### src/rtl/pll_rst_pkg.sv
// Shared definitions for the PLL reset sequencer: state encoding, counter widths, helpers.
// Latency: n/a (definitions only).
// Backpressure: n/a.
package pll_rst_pkg;

  localparam logic [1:0] HOLD     = 2'd0;
  localparam logic [1:0] DEBOUNCE = 2'd1;
  localparam logic [1:0] RELEASE  = 2'd2;
  localparam logic [1:0] RUN      = 2'd3;

  localparam int LOSS_CNT_W = 8;

  typedef enum logic [1:0] {
    ST_HOLD     = HOLD,
    ST_DEBOUNCE = DEBOUNCE,
    ST_RELEASE  = RELEASE,
    ST_RUN      = RUN
  } pll_state_e;

  function automatic int max_int(input int a, input int b);
    return (a > b) ? a : b;
  endfunction

endpackage

### src/rtl/sync_ff.sv
// N-stage single-bit synchroniser with asynchronous active-low clear.
// Latency: STAGES clk edges from d to q.
// Backpressure: none; free-running.
module sync_ff #(
  parameter int STAGES = 2
) (
  input  logic clk,
  input  logic resetn,
  input  logic d,
  output logic q
);

  logic [STAGES-1:0] chain;

  always_ff @(posedge clk or negedge resetn) begin
    if (!resetn) begin
      chain <= '0;
    end else begin
      chain <= {chain[STAGES-2:0], d};
    end
  end

  assign q = chain[STAGES-1];

endmodule

### src/rtl/pll_reset_seq.sv
// Turns the raw PLL lock flag into a debounced, held-off system reset and counts lock losses.
// Latency: lock -> release in SYNC_STAGES+LOCK_STABLE+RST_HOLD+1 edges; lock loss -> reset in SYNC_STAGES+1.
// Backpressure: none; sw_rst_req is honoured only in RUN and otherwise dropped.
module pll_reset_seq
  import pll_rst_pkg::*;
#(
  parameter int SYNC_STAGES = 2,
  parameter int LOCK_STABLE = 1024,
  parameter int RST_HOLD    = 16
) (
  input  logic                  clk,
  input  logic                  resetn,
  input  logic                  pll_lock,
  input  logic                  sw_rst_req,
  output logic                  sys_resetn,
  output logic                  ready,
  output logic [LOSS_CNT_W-1:0] lock_loss_cnt,
  output logic [1:0]            state
);

  localparam int CNT_W = $clog2(max_int(LOCK_STABLE, RST_HOLD) + 1);
  localparam logic [CNT_W-1:0] STABLE_LAST = CNT_W'(LOCK_STABLE - 1);
  localparam logic [CNT_W-1:0] HOLD_LAST   = CNT_W'(RST_HOLD - 1);
  localparam logic [LOSS_CNT_W-1:0] LOSS_MAX = '1;

  logic                  lock_s;
  pll_state_e            cur_st;
  pll_state_e            nxt_st;
  logic [CNT_W-1:0]      cnt;
  logic [CNT_W-1:0]      cnt_nxt;
  logic [LOSS_CNT_W-1:0] loss_nxt;

  sync_ff #(
    .STAGES (SYNC_STAGES)
  ) u_lock_sync (
    .clk    (clk),
    .resetn (resetn),
    .d      (pll_lock),
    .q      (lock_s)
  );

  always_ff @(posedge clk or negedge resetn) begin
    if (!resetn) begin
      cur_st        <= ST_HOLD;
      cnt           <= '0;
      lock_loss_cnt <= '0;
      sys_resetn    <= 1'b0;
      ready         <= 1'b0;
    end else begin
      cur_st        <= nxt_st;
      cnt           <= cnt_nxt;
      lock_loss_cnt <= loss_nxt;
      // Outputs follow the next state so they switch on the same edge as state.
      sys_resetn    <= (nxt_st == ST_RUN);
      ready         <= (nxt_st == ST_RUN);
    end
  end

  always_comb begin
    nxt_st   = cur_st;
    cnt_nxt  = cnt;
    loss_nxt = lock_loss_cnt;
    case (cur_st)
      ST_HOLD: begin
        cnt_nxt = '0;
        if (lock_s) begin
          nxt_st = ST_DEBOUNCE;
        end
      end
      ST_DEBOUNCE: begin
        if (!lock_s) begin
          nxt_st  = ST_HOLD;
          cnt_nxt = '0;
        end else if (cnt == STABLE_LAST) begin
          nxt_st  = ST_RELEASE;
          cnt_nxt = '0;
        end else begin
          cnt_nxt = cnt + 1'b1;
        end
      end
      ST_RELEASE: begin
        if (!lock_s) begin
          nxt_st  = ST_HOLD;
          cnt_nxt = '0;
        end else if (cnt == HOLD_LAST) begin
          nxt_st  = ST_RUN;
          cnt_nxt = '0;
        end else begin
          cnt_nxt = cnt + 1'b1;
        end
      end
      ST_RUN: begin
        cnt_nxt = '0;
        // Lock loss wins over a coincident soft reset so the event is always counted.
        if (!lock_s) begin
          nxt_st = ST_HOLD;
          if (lock_loss_cnt != LOSS_MAX) begin
            loss_nxt = lock_loss_cnt + 1'b1;
          end
        end else if (sw_rst_req) begin
          nxt_st = ST_RELEASE;
        end
      end
      default: begin
        nxt_st  = ST_HOLD;
        cnt_nxt = '0;
      end
    endcase
  end

  assign state = cur_st;

endmodule

### config.mk
export PLATFORM = ihp-sg13g2
export DESIGN_NAME = pll_reset_seq
export DESIGN_NICKNAME = d
export VERILOG_FILES = /design/src/rtl/pll_rst_pkg.sv /design/src/rtl/sync_ff.sv /design/src/rtl/pll_reset_seq.sv
export SDC_FILE = /design/constraint.sdc
export NUM_CORES = 1
export LEC_CHECK = 0
export BUFFER_PORTS_ARGS = -buffer_cell sg13g2_buf_2
export CELL_PAD_IN_SITES_DETAIL_PLACEMENT = 0
export CELL_PAD_IN_SITES_GLOBAL_PLACEMENT = 2
export CORE_MARGIN = 30
export CORE_UTILIZATION = 35
export DETAILED_ROUTE_END_ITERATION = 10
export GPL_TIMING_DRIVEN = 0
export PLACE_DENSITY = 0.76
export SLEW_MARGIN = 20
export SYNTH_ARGS = -nofsm -noshare
export SYNTH_HDL_FRONTEND = slang
export SYNTH_HIERARCHICAL = 1
export SYNTH_SLANG_ARGS = --single-unit
export TNS_END_PERCENT = 100
### constraint.sdc
create_clock -name clk -period 0.84 [get_ports clk]
set_input_delay 0.168 -clock clk [delete_from_list [all_inputs] [get_ports clk]]
set_output_delay 0.168 -clock clk [all_outputs]
set_load 0.01 [all_outputs]
### ihp-sg13g2_excerpts/config.mk
# Some lines of ihp-sg13g2/config.mk
# A value set with ?= is a default, which the design's own settings replace.
export DONT_USE_CELLS += \
sg13g2_lgcp_1 \
sg13g2_sighold \
sg13g2_slgcp_1 \
sg13g2_dfrbp_2
export MIN_ROUTING_LAYER    ?= Metal2
export MAX_ROUTING_LAYER    ?= Metal5
### ihp-sg13g2_excerpts/tech.lef
# Some lines of ihp-sg13g2/lef/sg13g2_tech.lef
LAYER Metal1
  TYPE ROUTING ;
  DIRECTION HORIZONTAL ;
  PITCH 0.42 ;
  WIDTH 0.16 ;
END Metal1
LAYER Metal2
  TYPE ROUTING ;
  DIRECTION VERTICAL ;
  PITCH 0.48 ;
  WIDTH 0.20 ;
END Metal2
LAYER Metal3
  TYPE ROUTING ;
  DIRECTION HORIZONTAL ;
  PITCH 0.42 ;
  WIDTH 0.20 ;
END Metal3
LAYER Metal4
  TYPE ROUTING ;
  DIRECTION VERTICAL ;
  PITCH 0.48 ;
  WIDTH 0.20 ;
END Metal4
LAYER Metal5
  TYPE ROUTING ;
  DIRECTION HORIZONTAL ;
  PITCH 0.42 ;
  WIDTH 0.20 ;
END Metal5
# Some lines of ihp-sg13g2/lef/sg13g2_stdcell.lef
SITE CoreSite
  CLASS CORE ;
  SIZE 0.48 BY 3.78 ;
END CoreSite
### ihp-sg13g2_excerpts/setRC.tcl
# Some lines of ihp-sg13g2/setRC.tcl
# Resistance in kohm and capacitance in pF, per um of wire. Final timing uses extracted values instead.
set_layer_rc -layer Metal2 -resistance 2.53519E-03 -capacitance 1.69121E-04
set_layer_rc -layer Metal3 -resistance 1.54329E-03 -capacitance 1.82832E-04
set_layer_rc -layer Metal4 -resistance 6.31424E-04 -capacitance 1.66454E-04
set_layer_rc -layer Metal5 -resistance 6.84051E-04 -capacitance 8.57431E-05
set_wire_rc -signal -resistance 2.07259E-03 -capacitance 1.73072E-04
set_wire_rc -clock -resistance 2.48603E-03 -capacitance 1.44812E-04
### ihp-sg13g2_excerpts/cells.lib
/* Excerpt of the cell library that the flow read, with its values unchanged. It holds, for a
   selection of cell families, the type with the most instances after synthesis of the first run. It
   also covers part of the worst setup path after layout of the first run. Delay tables are given
   for some arcs of that path. Where several tables fit an arc's edges, the slowest sets its delay;
   tables that set no delay on this path are left out. Other cells, attributes and tables are
   omitted. */
/* ihp-sg13g2/lib/sg13g2_stdcell_typ_1p20V_25C.lib */
library (sg13g2_stdcell_typ_1p20V_25C) {
  delay_model : table_lookup;
  capacitive_load_unit (1,pf);
  leakage_power_unit : "1pW";
  time_unit : "1ns";
  voltage_unit : "1V";
  nom_temperature : 25;
  nom_voltage : 1.2;
  operating_conditions (sg13g2_stdcell_typ_1p20V_25C) {
    process : 1;
    temperature : 25;
    voltage : 1.2;
  }
  lu_table_template (TIMING_DELAY_7x7ds1) {
    variable_1 : input_net_transition;
    variable_2 : total_output_net_capacitance;
  }
  cell (sg13g2_buf_4) {
    area : 14.5152;
    pin (X) {
      direction : "output";
      function : "A";
      max_capacitance : 1.2;
      timing () {
        related_pin : "A";
        timing_sense : positive_unate;
        timing_type : combinational;
        cell_fall (TIMING_DELAY_7x7ds1) {
          index_1 ("0.0186, 0.0966, 0.174, 0.3294, 0.6408, 1.263, 2.5074");
          index_2 ("0.001, 0.0936, 0.156, 0.2592, 0.432, 0.72, 1.2");
          values ( \
            "0.0624446, 0.126646, 0.162059, 0.219971, 0.3164, 0.47678, 0.744084", \
            "0.0998451, 0.165055, 0.200625, 0.258456, 0.354944, 0.515315, 0.782426", \
            "0.124525, 0.191821, 0.227359, 0.285247, 0.381483, 0.541902, 0.809068", \
            "0.159644, 0.231784, 0.267445, 0.325087, 0.421314, 0.581694, 0.848629", \
            "0.206049, 0.287523, 0.324136, 0.381138, 0.476863, 0.636349, 0.903047", \
            "0.260422, 0.356317, 0.393672, 0.451581, 0.546171, 0.704788, 0.970741", \
            "0.316414, 0.433542, 0.476436, 0.536923, 0.632485, 0.792146, 1.05667" \
          );
        }
      }
    }
    pin (A) {
      direction : "input";
      capacitance : 0.00370215;
    }
  }
  cell (sg13g2_dfrbpq_1) {
    area : 48.9888;
    cell_leakage_power : 510.516;
    pin (Q) {
      direction : "output";
      function : "IQ";
      max_capacitance : 0.3;
    }
    pin (CLK) {
      direction : "input";
      capacitance : 0.00276968;
    }
    pin (D) {
      direction : "input";
      capacitance : 0.00141962;
    }
    pin (RESET_B) {
      direction : "input";
      capacitance : 0.00508666;
    }
    ff (IQ,IQN) {
      clear : "RESET_B'";
      clocked_on : "CLK";
      next_state : "D";
    }
  }
  cell (sg13g2_mux2_1) {
    area : 18.144;
    pin (X) {
      direction : "output";
      function : "(!S*A0)+(S*A1)";
      max_capacitance : 0.3;
      timing () {
        related_pin : "S";
        timing_sense : negative_unate;
        timing_type : combinational;
        when : "(A0 * !A1)";
        cell_rise (TIMING_DELAY_7x7ds1) {
          index_1 ("0.0186, 0.0966, 0.174, 0.3294, 0.6408, 1.263, 2.5074");
          index_2 ("0.001, 0.0234, 0.039, 0.0648, 0.108, 0.18, 0.3");
          values ( \
            "0.115562, 0.184804, 0.228487, 0.300162, 0.420002, 0.619189, 0.950864", \
            "0.148863, 0.218209, 0.261906, 0.333675, 0.453421, 0.652689, 0.984593", \
            "0.169573, 0.238893, 0.282511, 0.354227, 0.473924, 0.673092, 1.00505", \
            "0.198968, 0.268352, 0.312032, 0.383808, 0.503451, 0.702602, 1.03451", \
            "0.239616, 0.309238, 0.352924, 0.424786, 0.544443, 0.743686, 1.07545", \
            "0.291374, 0.361519, 0.405289, 0.477068, 0.596893, 0.796155, 1.12786", \
            "0.354329, 0.426147, 0.46997, 0.541779, 0.661602, 0.861093, 1.19323" \
          );
        }
      }
    }
    pin (A0) {
      direction : "input";
      capacitance : 0.00278055;
    }
    pin (A1) {
      direction : "input";
      capacitance : 0.00288461;
    }
    pin (S) {
      direction : "input";
      capacitance : 0.00505031;
    }
  }
  cell (sg13g2_nand3_1) {
    area : 9.072;
    cell_leakage_power : 87.1848;
    pin (Y) {
      direction : "output";
      function : "!(A*B*C)";
      max_capacitance : 0.3;
    }
    pin (A) {
      direction : "input";
      capacitance : 0.00287977;
    }
    pin (B) {
      direction : "input";
      capacitance : 0.00300949;
    }
    pin (C) {
      direction : "input";
      capacitance : 0.00297917;
    }
  }
  cell (sg13g2_nor2_1) {
    area : 7.2576;
    cell_leakage_power : 82.9235;
    pin (Y) {
      direction : "output";
      function : "!(A+B)";
      max_capacitance : 0.3;
    }
    pin (A) {
      direction : "input";
      capacitance : 0.00304068;
    }
    pin (B) {
      direction : "input";
      capacitance : 0.00291906;
    }
  }
  cell (sg13g2_xor2_1) {
    area : 14.5152;
    cell_leakage_power : 184.817;
    pin (X) {
      direction : "output";
      function : "(A^B)";
      max_capacitance : 0.3;
    }
    pin (A) {
      direction : "input";
      capacitance : 0.00574527;
    }
    pin (B) {
      direction : "input";
      capacitance : 0.00513561;
    }
  }
}
Yosys cells after proc, flatten, opt, wreduce, memory -nomap -nowiden
Index checks and enable logic that the tools add are counted.
- input bits: 4
- bits in registers: 24
- output and inout bits: 12
- mux-type cells: 13
- $add $sub $neg: 2
- bitwise gates (word level): 1
- reduce and logical (&&, ||, !) cells: 3
- equal/unequal tests: 7
- operators with widths (kind ; number):
    $mux W11 ; 4
    $pmux W11 S3 ; 1
    $mux W2 ; 7
    $add A11 B1 Y11 const B ; 1
    $eq A11 B10 Y1 const B ; 1
    $eq A11 B4 Y1 const B ; 1
    $add A8 B1 Y8 const B ; 1
    $ne A8 B8 Y1 const B ; 1
    $pmux W2 S4 ; 1
    $eq A2 B2 Y1 const B ; 3
    $reduce_and A3 Y1 ; 1
    $eq A2 B1 Y1 const B ; 1
    $logic_not A2 Y1 ; 1
    $reduce_or A2 Y1 ; 1
    $not A1 Y1 ; 1

Logic depth before layout (Yosys ltp)
Gate-level depths: netlist of the first run.
- depth in word-level cells: 5
- mapped depth: 5
- depth with buffers taken out: 4

Modules after synthesis
Netlist of the first run, hierarchy kept.
- by module, submodules not included (module ; instances ; area each (um2) ; cells each):
    pll_reset_seq ; 1 ; 1961.4 ; 110
    sync_ff ; 1 ; 98.0 ; 2

Worst setup path before layout of the first run
No wires, ideal clock.
- path type: register to register
- from: register cur_st[1] (netlist: state[1])
- to: register lock_loss_cnt[6]
- stages on the path, launching flop included: 5
- buffers on the path: 0
- library setup time: 119 ps
- arrival: 838 ps
- path slack: -117 ps
- cells stage by stage: dfrbpq_1 nand3b_1 nor4_2 nand2_2 mux2_1
- longest elaborated chain between the ends: 2
- RTL lines (item ; line ; RTL):
    start: declaration ; pll_reset_seq.sv:27 ; pll_state_e cur_st;
    start signal: assignment ; pll_reset_seq.sv:50 ; cur_st <= nxt_st;
    $eq A2 B2 Y1 ; pll_reset_seq.sv:63 ; case (cur_st)
    $reduce_and A3 Y1 (no line) ; n/a ;
    end signal: assignment ; pll_reset_seq.sv:52 ; lock_loss_cnt <= loss_nxt;
    end: declaration ; pll_reset_seq.sv:17 ; output logic [LOSS_CNT_W-1:0] lock_loss_cnt,
No other way between the ends.
A chain may end at the register's enable or synchronous reset.

Worst setup path after layout of the first run
- from: register cur_st[0] (netlist: state[0])
- to: register lock_loss_cnt[6]
The elaborated chain is that of the path after synthesis.

The excerpt's cells in the synthesized netlist of the first run
- cells by type (library cell ; number ; area of all instances (um2)):
    dfrbpq_1 ; 24 ; 1175.7
    nor2_1 ; 13 ; 94.3
    nand3_1 ; 9 ; 81.6
    xor2_1 ; 6 ; 87.1
    mux2_1 ; 4 ; 72.6
    types not in the excerpt (19) ; 56 ; 547.9
    total ; 112 ; 2059.3

Slew, load and delay along the final worst setup path of the first run
Extracted parasitics: loads include the wires, and delays are computed at the effective capacitance, not at the whole load.
- path type: register to register
- clock arrival at the launching flip-flop: 0.1880 ns
- arcs (library cell ; arc ; edges ; input wire delay (ns) ; input slew (ns) ; fanout ; output load (pF) ; arc delay (ns) ; arrival at the output (ns)):
    dfrbpq_2 ; CLK to Q ; rise to rise ; 0.0000 ; 0.0404 ; 5 ; 0.0212 ; 0.2095 ; 0.3976
    nand3b_1 ; C to Y ; rise to fall ; 0.0004 ; 0.0552 ; 1 ; 0.0055 ; 0.1000 ; 0.4979
    buf_4 ; A to X ; fall to fall ; 0.0000 ; 0.0732 ; 3 ; 0.0147 ; 0.0982 ; 0.5961
    nor4_2 ; C to Y ; fall to rise ; 0.0002 ; 0.0275 ; 4 ; 0.0203 ; 0.2103 ; 0.8066
    nand2_2 ; B to Y ; rise to fall ; 0.0004 ; 0.2282 ; 1 ; 0.0072 ; 0.0958 ; 0.9028
    mux2_1 ; S to X ; fall to rise ; 0.0001 ; 0.0562 ; 1 ; 0.0026 ; 0.1364 ; 1.0393
- arrival: 1.0393 ns
- data required time: 0.9185 ns
- path slack: -0.1208 ns

==> results.yml, run 1 <==
status:
  outcome: "finished, violations left"
  violations: "negative setup slack"
routing:
  drtIter0Drc: 45
  wl_um: 3750
  detail_route.wl_per_cell_um: 23.3
  drtPass1Iterations: 4
  drc: 0
  routed_via_density: 5.70
  routed-via-count: 917
  ant_nets: 0
setup_path:
  critPathKind: "reg -> reg"
  arrival_ns: 1.04
  crit_path_start_kind: "register"
  max_stage_delay_ns: 0.21
  worst-path-max-fanout: 5
  crit_buf_inv: 1
  critical_path.endpoint_type: "register"
  crit_chain: "nand3b_1 -> buf_4 -> nor4_2 -> nand2_2 -> mux2_1"
  required_ns: 0.92
  path_delay_family: "simple AND/OR/NAND/NOR gates"
  cp_slowest_cell: "dfrbpq_2"
die:
  start_util_pct: 35.7
  ioPinCount: 16
  tap_cells: 0
  rows: 20
  die_h_um: 137
  core_mm2: 0.00577
  die_w_um: 137
  fp.dieArea_mm2: 0.0187
cts:
  clk_latency_ns: 0.20
  cts_tree: "built"
  clkSinkCount: 24
  h-tree-depth: 2
  path_clk_slew_ns: 0.04
  cts_buffer_depth: 2
  cts-hold-fix-buffers: 0
  cts_made_buffers: 5
  root_buffer: "buf_4"
timing:
  relSlewSlack_pct: 90.8
  hold_viol: 0
  drv_fanout: 0
  min_period_over_period_pct: 114
  fin_ws_ns: -0.121
  fin_crit_ns: 0.961
  setup_violations: 20
  clock_skew_ns: 0.00931
  finalMaxSlewViolations: 0
  max_slew.worst_pin.slew_ns: 0.230
  rsz0062_at_grt: "true"
  max_freq_mhz: 1040
synth:
  ys_ff_latch: 24
  synth-seq-area-share_pct: 57.1
  synthTopCellsByArea: "dfrbpq_1 (57%), nor2_1 (4.6%), xor2_1 (4.2%)"
  synth_top_cell_area_share_pct: 57.1
  synth_warnings: 4
  syn_inst: 112
  syn-cell-area_mm2: 0.00206
  avgSynthCellArea_um2: 18.4
  synthDistinctLibCells: 24
  synth_fp_nets: 116
  synth_top_area_cell: "dfrbpq_1"
pwr:
  p_total_mw: 2.09
  p_leak_nw: 208
  peakVddDrop_v: 0.0117
  pwr_density_cell_mw_per_mm2: 790
global_routing:
  antenna_found_initial: 0
  grtUsageTotal_pct: 2.87
  grt_pass1_wl_um: 5800
  grt-ovfl-total: 0
  grt_pass1_vias: 936
  grt_max_degree: 9
place:
  gp_congestion: 0.496
  placedCellCount: 132
  io_buffer_count: 15
  place_area_mm2: 0.00226
  place_hpwl_um: 2520
job:
  maxCapViolCount: 0
worst_hold_path:
  hold_class: "in -> reg"
finish:
  num_antenna_cells: 0
  final_common_cell: "buf_1"
  fin_cells: 161
  areaGrowthSynthToFinish_pct: 28.4
  final_util_pct: 45.8
  finish.instance_area_mm2: 0.00264
  final_cell_mix: "buf_1 (25), buf_2 (16), dfrbpq_1 (13), nor2_1 (12), dfrbpq_2 (11)"
  nNetsFinal: 166
  drive_above_1_share_pct: 32.9
==> power breakdown <==
group / internal [mW] / total, mW / switching [mW]
Clock: 0.233 / 0.479 / 0.246
Combinational: 0.0197 / 0.0543 / 0.0346
Sequential: 1.55 / 1.56 / 0.00376
==> cells in the mapped netlist (all sizes together) <==
library cell,number
nand3,9
nand2b,2
a21oi,3
nand3b,2
xnor2,4
nor2b,4
nor2,13
and4,2
inv,5
nand4,7
dfrbpq,24
buf,3
mux2,4
a221oi,1
nor3,4
and2,3
o21ai,3
or2,1
nand2,9
xor2,6
nor4,3
==> cell type report <==
class | instances | area (um2)
multi-input cells | 80 | 898
repair buffers | 43 | 405
fillers | 354 | 3130
inverters | 5 | 27.2
flip-flops and latches | 24 | 1200
clock buffers | 6 | 79.8
plain buffers | 3 | 38.1
==> cell families (layout without fill, tap and decap cells) <==
| kind of cell | count (synthesis) | count (layout) | share of synthesized area, % |
|---|---|---|---|
| xor+xnor | 10 | 10 | 7.05 |
| compound gates | 7 | 7 | 3.35 |
| mux | 4 | 4 | 3.52 |
| simple gates | 59 | 59 | 26.5 |
| buf+inv | 8 | 57 | 2.47 |
| flops | 24 | 24 | 57.1 |
==> per-stage QoR <==
step                      worst slack (ns)  hold slack [ns]  TNS, ns
after floorplan                    -0.0768            0.184   -0.315
after global placement              -0.183            0.187    -1.67
after detailed placement            -0.195            0.187    -2.48
after CTS                           -0.120           0.0493    -1.39
after global routing                -0.184           0.0412    -3.00
final                               -0.121           0.0582    -1.81
==> state kept, by name, indices dropped and copies added (netlist names) <==
| register | flops |
|---|---|
| cnt | 11 |
| state | 2 |
| u_lock_sync/chain | 2 |
| ready | 1 |
| lock_loss_cnt | 8 |
==> worst paths after layout <==
kind / from / end / slack [ns] / depth (start not counted)
worst max-delay path: state[0] / lock_loss_cnt[6] / -0.12 / 5
worst min-delay path: pll_lock / u_lock_sync/chain[0] / 0.06 / 1
worst max register to register: state[0] / lock_loss_cnt[6] / -0.12 / 5
worst min register to register: u_lock_sync/chain[0] / u_lock_sync/chain[1] / 0.19 / 0
max in group asynchronous: resetn / lock_loss_cnt[0] / 0.21 / 3
min in group asynchronous: resetn / cnt[5] / 0.32 / 2
==> metal layers <==
layer / vias to the layer above / routed length (um) / share of wire (%) / GRT usage [%]
Metal1: 506 / - / - / -
Metal2: 400 / 2220 / 59 / 7.47
Metal3: 11 / 1500 / 40 / 4.36
Metal4: 0 / 33 / 0.88 / 0
Metal5: - / 0 / 0 / 0
==> repair_timing <==
item                                    CTS  global route
endpoints found under the hold margin     0             0
gates resized for setup                  12            11
setup buffers                            17             7
pin swaps                                12             9
endpoints found under the setup margin   20            22
(Power assumes the default switching activity.)
==> run 2: changes to the inputs <==
--- a/config.mk
+++ b/config.mk
@@ -8,7 +8,7 @@
 export BUFFER_PORTS_ARGS = -buffer_cell sg13g2_buf_2
 export CELL_PAD_IN_SITES_DETAIL_PLACEMENT = 0
 export CELL_PAD_IN_SITES_GLOBAL_PLACEMENT = 2
-export CORE_MARGIN = 30
+export CORE_MARGIN = 35
 export CORE_UTILIZATION = 35
 export DETAILED_ROUTE_END_ITERATION = 10
 export GPL_TIMING_DRIVEN = 0
==> run 2 against run 1 <==
Net effect:
- the run still ends with negative setup slack unresolved
- via count is 12% higher
- register-to-register slack worse by 0.03 ns
- clock skew is 0.0049 ns lower
==> results.yml, run 2 (synthesized netlist as in run 1, its figures left out) <==
pwr:
  pwr_density_cell_mw_per_mm2: 757
  p_leak_nw: 180
  peakVddDrop_v: 0.00602
global_routing:
  grt_pass1_wl_um: 5980
  antenna_found_initial: 0
  grt-ovfl-total: 0
  grt_pass1_vias: 973
  grtUsageTotal_pct: 2.44
  grt_max_degree: 9
setup_path:
  rr_endpoint: "ready"
  rrSetupSlack_ns: -0.15
  worst-path-max-fanout: 3
  ff2ff_path_depth: 6
  cp_slowest_cell: "dfrbpq_2"
  arrival_ns: 1.05
  crit_path_start_kind: "register"
  regToRegStartpoint: "cnt[0]"
  crit_chain: "and4_1 -> buf_8 -> nand3_1 -> mux2_1 -> buf_1 -> nor3_2"
  critical_path.endpoint_type: "register"
  required_ns: 0.90
  path_delay_family: "simple AND/OR/NAND/NOR gates"
  max_stage_delay_ns: 0.19
  crit_buf_inv: 2
  critPathKind: "reg -> reg"
  crit_start: "cnt[0]"
status:
  outcome: "finished, violations left"
  violations: "negative setup slack"
die:
  rows: 19
  die_w_um: 147
  ioPinCount: 16
  die_h_um: 147
  tap_cells: 0
  core_mm2: 0.00548
  fp.dieArea_mm2: 0.0215
  start_util_pct: 37.6
timing:
  finalMaxSlewViolations: 0
  fin_ws_ns: -0.148
  fin_crit_ns: 0.988
  drv_fanout: 0
  hold_viol: 0
  setup_violations: 23
  rsz0062_at_grt: "true"
  clock_skew_ns: 0.00442
  min_period_over_period_pct: 118
  max_freq_mhz: 1010
  max_slew.worst_pin.slew_ns: 0.240
  whs_ns: 0.0608
  relSlewSlack_pct: 90.4
  tns_ns: -1.32
cts:
  cts_made_buffers: 5
  path_clk_slew_ns: 0.05
  h-tree-depth: 2
  root_buffer: "buf_4"
  clkSinkCount: 24
  clk_latency_ns: 0.19
  cts_buffer_depth: 2
  cts_tree: "built"
worst_hold_path:
  hp-start: "pll_lock"
  hold_end: "u_lock_sync/chain[0]"
  hold_class: "in -> reg"
  holdPathStages: 1
place:
  io_buffer_count: 15
  place_hpwl_um: 2560
  gp_congestion: 0.483
  place_area_mm2: 0.00226
finish:
  final_common_cell: "buf_1"
  areaGrowthSynthToFinish_pct: 37.4
  nNetsFinal: 179
  num_antenna_cells: 0
  reg_top3: "cnt (11), lock_loss_cnt (8)"
  drive_above_1_share_pct: 39.8
  largest_reg_flops: 11
  finish.instance_area_mm2: 0.00283
  final_cell_mix: "buf_1 (33), buf_2 (21), dfrbpq_2 (13), dfrbpq_1 (11), nand3_1 (9)"
  top_register: "cnt"
routing:
  drtPass1Iterations: 4
  drc: 0
  ant_nets: 0
  detail_route.wl_per_cell_um: 23.7
  routed-via-count: 1028
  routed_via_density: 5.84
  drtIter0Drc: 67
  wl_um: 4180
job:
  maxCapViolCount: 0
[run 2: cell types whose count changed in the layout (fill, tap and decap cells not counted), moves of 2 or more]
cell	change
buf_1	+8
buf_2	+5
buf_8	+2
dfrbpq_1	-2
dfrbpq_2	+2
nor2_1	-6
nor2_2	+6
nor2b_1	-2
nor2b_2	+2
[run 2: worst max path at each step]
stage | endpoint | depth (start not counted)
2_1_floorplan | lock_loss_cnt[6] | 4
3_3_place_gp | lock_loss_cnt[6] | 4
3_5_place_dp | lock_loss_cnt[6] | 4
4_1_cts | state[0] | 5
5_1_grt | lock_loss_cnt[4] | 6
6_report | ready | 6
[run 2: stage by stage]
| stage | power, mW | setup slack (ns) | std cells | utilization [%] |
|---|---|---|---|---|
| final | 2.14 | -0.148 | 176 | 51.6 |
| after global routing | 2.20 | -0.189 | 176 | 51.6 |
| after CTS | 2.14 | -0.101 | 160 | 47.5 |
| after detailed placement | 1.63 | -0.205 | 132 | 41.3 |
| after global placement | 1.62 | -0.197 | 127 | 40.6 |
| after floorplan | 1.59 | -0.0768 | 112 | - |
[run 2: final cells by class]
type	instances	area [um2]
plain buffers	3	39.9
clock buffers	8	94.3
fillers	323	2650
inverters	5	27.2
multi-input cells	80	931
flip-flops and latches	24	1200
repair buffers	56	539
[run 2: routing by layer]
| layer | part of all wire [%] | global-route usage, % | vias up | wire (um) |
|---|---|---|---|---|
| Metal1 | - | - | 535 | - |
| Metal2 | 55 | 5.80 | 477 | 2310 |
| Metal3 | 44 | 4.13 | 16 | 1830 |
| Metal4 | 0.93 | 0 | 0 | 39 |
| Metal5 | 0 | 0 | - | 0 |
[run 2: power by group]
group,switching [mW],internal [mW]
logic,0.0428,0.0343
clock network,0.249,0.260
registers,0.00311,1.55
total,0.295,1.85
[run 2: repair_timing]
item | 4_1_cts | 5_1_grt
hold buffers | 0 | 0
pin swaps | 11 | 12
setup endpoints to repair | 20 | 22
gates resized for setup | 17 | 22
setup buffers | 20 | 16
==> run 3: changes to the inputs <==
==> constraint.sdc (replaced) <==
create_clock -name clk -period 0.9 [get_ports clk]
set_input_delay 0.18 -clock clk [delete_from_list [all_inputs] [get_ports clk]]
set_output_delay 0.18 -clock clk [all_outputs]
set_load 0.01 [all_outputs]
==> run 3 against run 2 <==
Net effect:
- the run still ends with negative setup slack unresolved
- clock-buffer cell count shrank 1
- maximum frequency grew 0.28%
- via count shrank 0.97%
- setup slack gained 0.063 ns
- clock power shrank 11%
- combinational power shrank 21%
==> results.yml, run 3 (synthesized netlist as in run 1, its figures left out) <==
timing:
  rsz0062_at_grt: "true"
  relSlewSlack_pct: 90.0
  tns_ns: -0.420
  fin_ws_ns: -0.0852
  drv_fanout: 0
  clock_skew_ns: 0.00585
  hold_viol: 0
  whs_ns: 0.0749
  fin_crit_ns: 0.985
  max_freq_mhz: 1020
  min_period_over_period_pct: 109
  max_slew.worst_pin.slew_ns: 0.250
  finalMaxSlewViolations: 0
  setup_violations: 14
routing:
  wl_um: 4000
  drtPass1Iterations: 4
  detail_route.wl_per_cell_um: 22.8
  drc: 0
  metal4_length_um: 104
  routed_via_density: 5.78
  wl_metal2_um: 2080
  ant_nets: 0
  routed-via-count: 1018
  route.metal3.wl_um: 1820
  drtIter0Drc: 67
global_routing:
  grt-ovfl-total: 0
  use_metal4_pct: 0
  gr-usage-metal3_pct: 4.21
  grt_pass1_wl_um: 5820
  grt_max_degree: 9
  grtUsageTotal_pct: 2.37
  top_usage_layer: "Metal2"
  use_metal2_pct: 5.37
  antenna_found_initial: 0
  grt_pass1_vias: 969
cts:
  clkSinkCount: 24
  cts_tree: "built"
  path_clk_slew_ns: 0.04
  cts-hold-fix-buffers: 0
  cts_made_buffers: 5
  h-tree-depth: 2
  cts_buffer_depth: 2
  root_buffer: "buf_4"
  clk_latency_ns: 0.19
setup_path:
  rrSetupSlack_ns: -0.09
  regToRegStartpoint: "state[1]"
  rr_endpoint: "lock_loss_cnt[4]"
  cp_slowest_cell: "dfrbpq_2"
  crit_path_start_kind: "register"
  worst-path-max-fanout: 4
  critPathKind: "reg -> reg"
  ff2ff_path_depth: 5
  crit_chain: "nand3b_1 -> buf_1 -> nor3_2 -> nand3_1 -> xnor2_1"
  critical_path.endpoint_type: "register"
  required_ns: 0.97
  arrival_ns: 1.06
  max_stage_delay_ns: 0.20
status:
  violations: "negative setup slack"
  outcome: "finished, violations left"
die:
  start_util_pct: 37.6
  tap_cells: 0
  ioPinCount: 16
  rows: 19
  fp.dieArea_mm2: 0.0215
  die_w_um: 147
  core_mm2: 0.00548
  die_h_um: 147
pwr:
  peakVddDrop_v: 0.00372
  p_leak_nw: 185
  pwr_density_cell_mw_per_mm2: 734
worst_hold_path:
  hold_end: "u_lock_sync/chain[0]"
  holdPathStages: 1
  hp-start: "pll_lock"
  hold_class: "in -> reg"
finish:
  reg_top3: "cnt (11), lock_loss_cnt (8)"
  fin_cells: 176
  nNetsFinal: 180
  top_register: "cnt"
  areaGrowthSynthToFinish_pct: 30.0
  largest_reg_flops: 11
  final_common_cell: "buf_1"
  final_util_pct: 48.9
  num_antenna_cells: 0
  fillCellCount: 334
  drive_above_1_share_pct: 29.0
  final_cell_mix: "buf_1 (40), buf_2 (20), nor2_1 (12), dfrbpq_2 (12), dfrbpq_1 (12)"
  finish.instance_area_mm2: 0.00268
place:
  place_hpwl_um: 2620
  io_buffer_count: 15
  place_area_mm2: 0.00226
  placedCellCount: 132
  gp_congestion: 0.484
job:
  maxCapViolCount: 0
## run 3: changes by cell type in the layout (fill, tap and decap cells not counted), moves of 3 or more
cell / change
a21oi_2: -3
a21oi_1: +3
buf_8: -6
nor2_1: +6
buf_1: +7
nor2_2: -6
## run 3: area by class of cell
cell class,count,area (um2),share of cell area [%]
flip-flops and latches,24,1200,44.7
inverters,5,27.2,1.02
clock buffers,7,87.1,3.25
multi-input cells,80,880,32.9
repair buffers,59,479,17.9
plain buffers,1,7.26,0.271
## run 3: how the worst max path moves through the flow
| stage | startpoint | slack [ns] | to | depth (start not counted) |
|---|---|---|---|---|
| CTS | cnt[3] | -0.06 | state[0] | 5 |
| detailed placement | u_lock_sync/chain[1] | -0.14 | lock_loss_cnt[6] | 4 |
| floorplan | state[1] | -0.02 | lock_loss_cnt[6] | 4 |
| finish | state[1] | -0.09 | lock_loss_cnt[4] | 5 |
| global route | state[1] | -0.13 | lock_loss_cnt[4] | 5 |
| global placement | u_lock_sync/chain[1] | -0.15 | lock_loss_cnt[6] | 4 |
## run 3: worst max-delay path: cells and delay by family, from the launching register on
family | cells | cell delay [ns]
and+or+nand+nor | 3 | 0.44
xor gates and xnor gates | 1 | 0.11
DFF | 1 | 0.20
buffers and inverters | 1 | 0.12
## run 3: through the flow
step	setup WS, ns	power, mW
6_report	-0.0852	1.97
5_1_grt	-0.127	2.02
4_1_cts	-0.0634	1.97
3_5_place_dp	-0.141	1.52
3_3_place_gp	-0.146	1.51
2_1_floorplan	-0.0197	1.49
## run 3: report_power, final
part	internal, mW	total [mW]	switching (mW)
combinational	0.0242	0.0612	0.0369
sequential	1.45	1.45	0.00277
clock	0.230	0.452	0.222
total	1.70	1.97	0.262
## run 3: routing by layer
layer | up-vias | part of all wire [%]
Metal1 | 533 | -
Metal2 | 468 | 52
Metal3 | 17 | 45
Metal4 | 0 | 2.6
Metal5 | - | 0
## run 3: what timing repair did
item | in CTS | in global routing
setup endpoints to repair | 19 | 21
setup buffers | 14 | 26
resized for setup | 10 | 12
pin swaps | 8 | 11
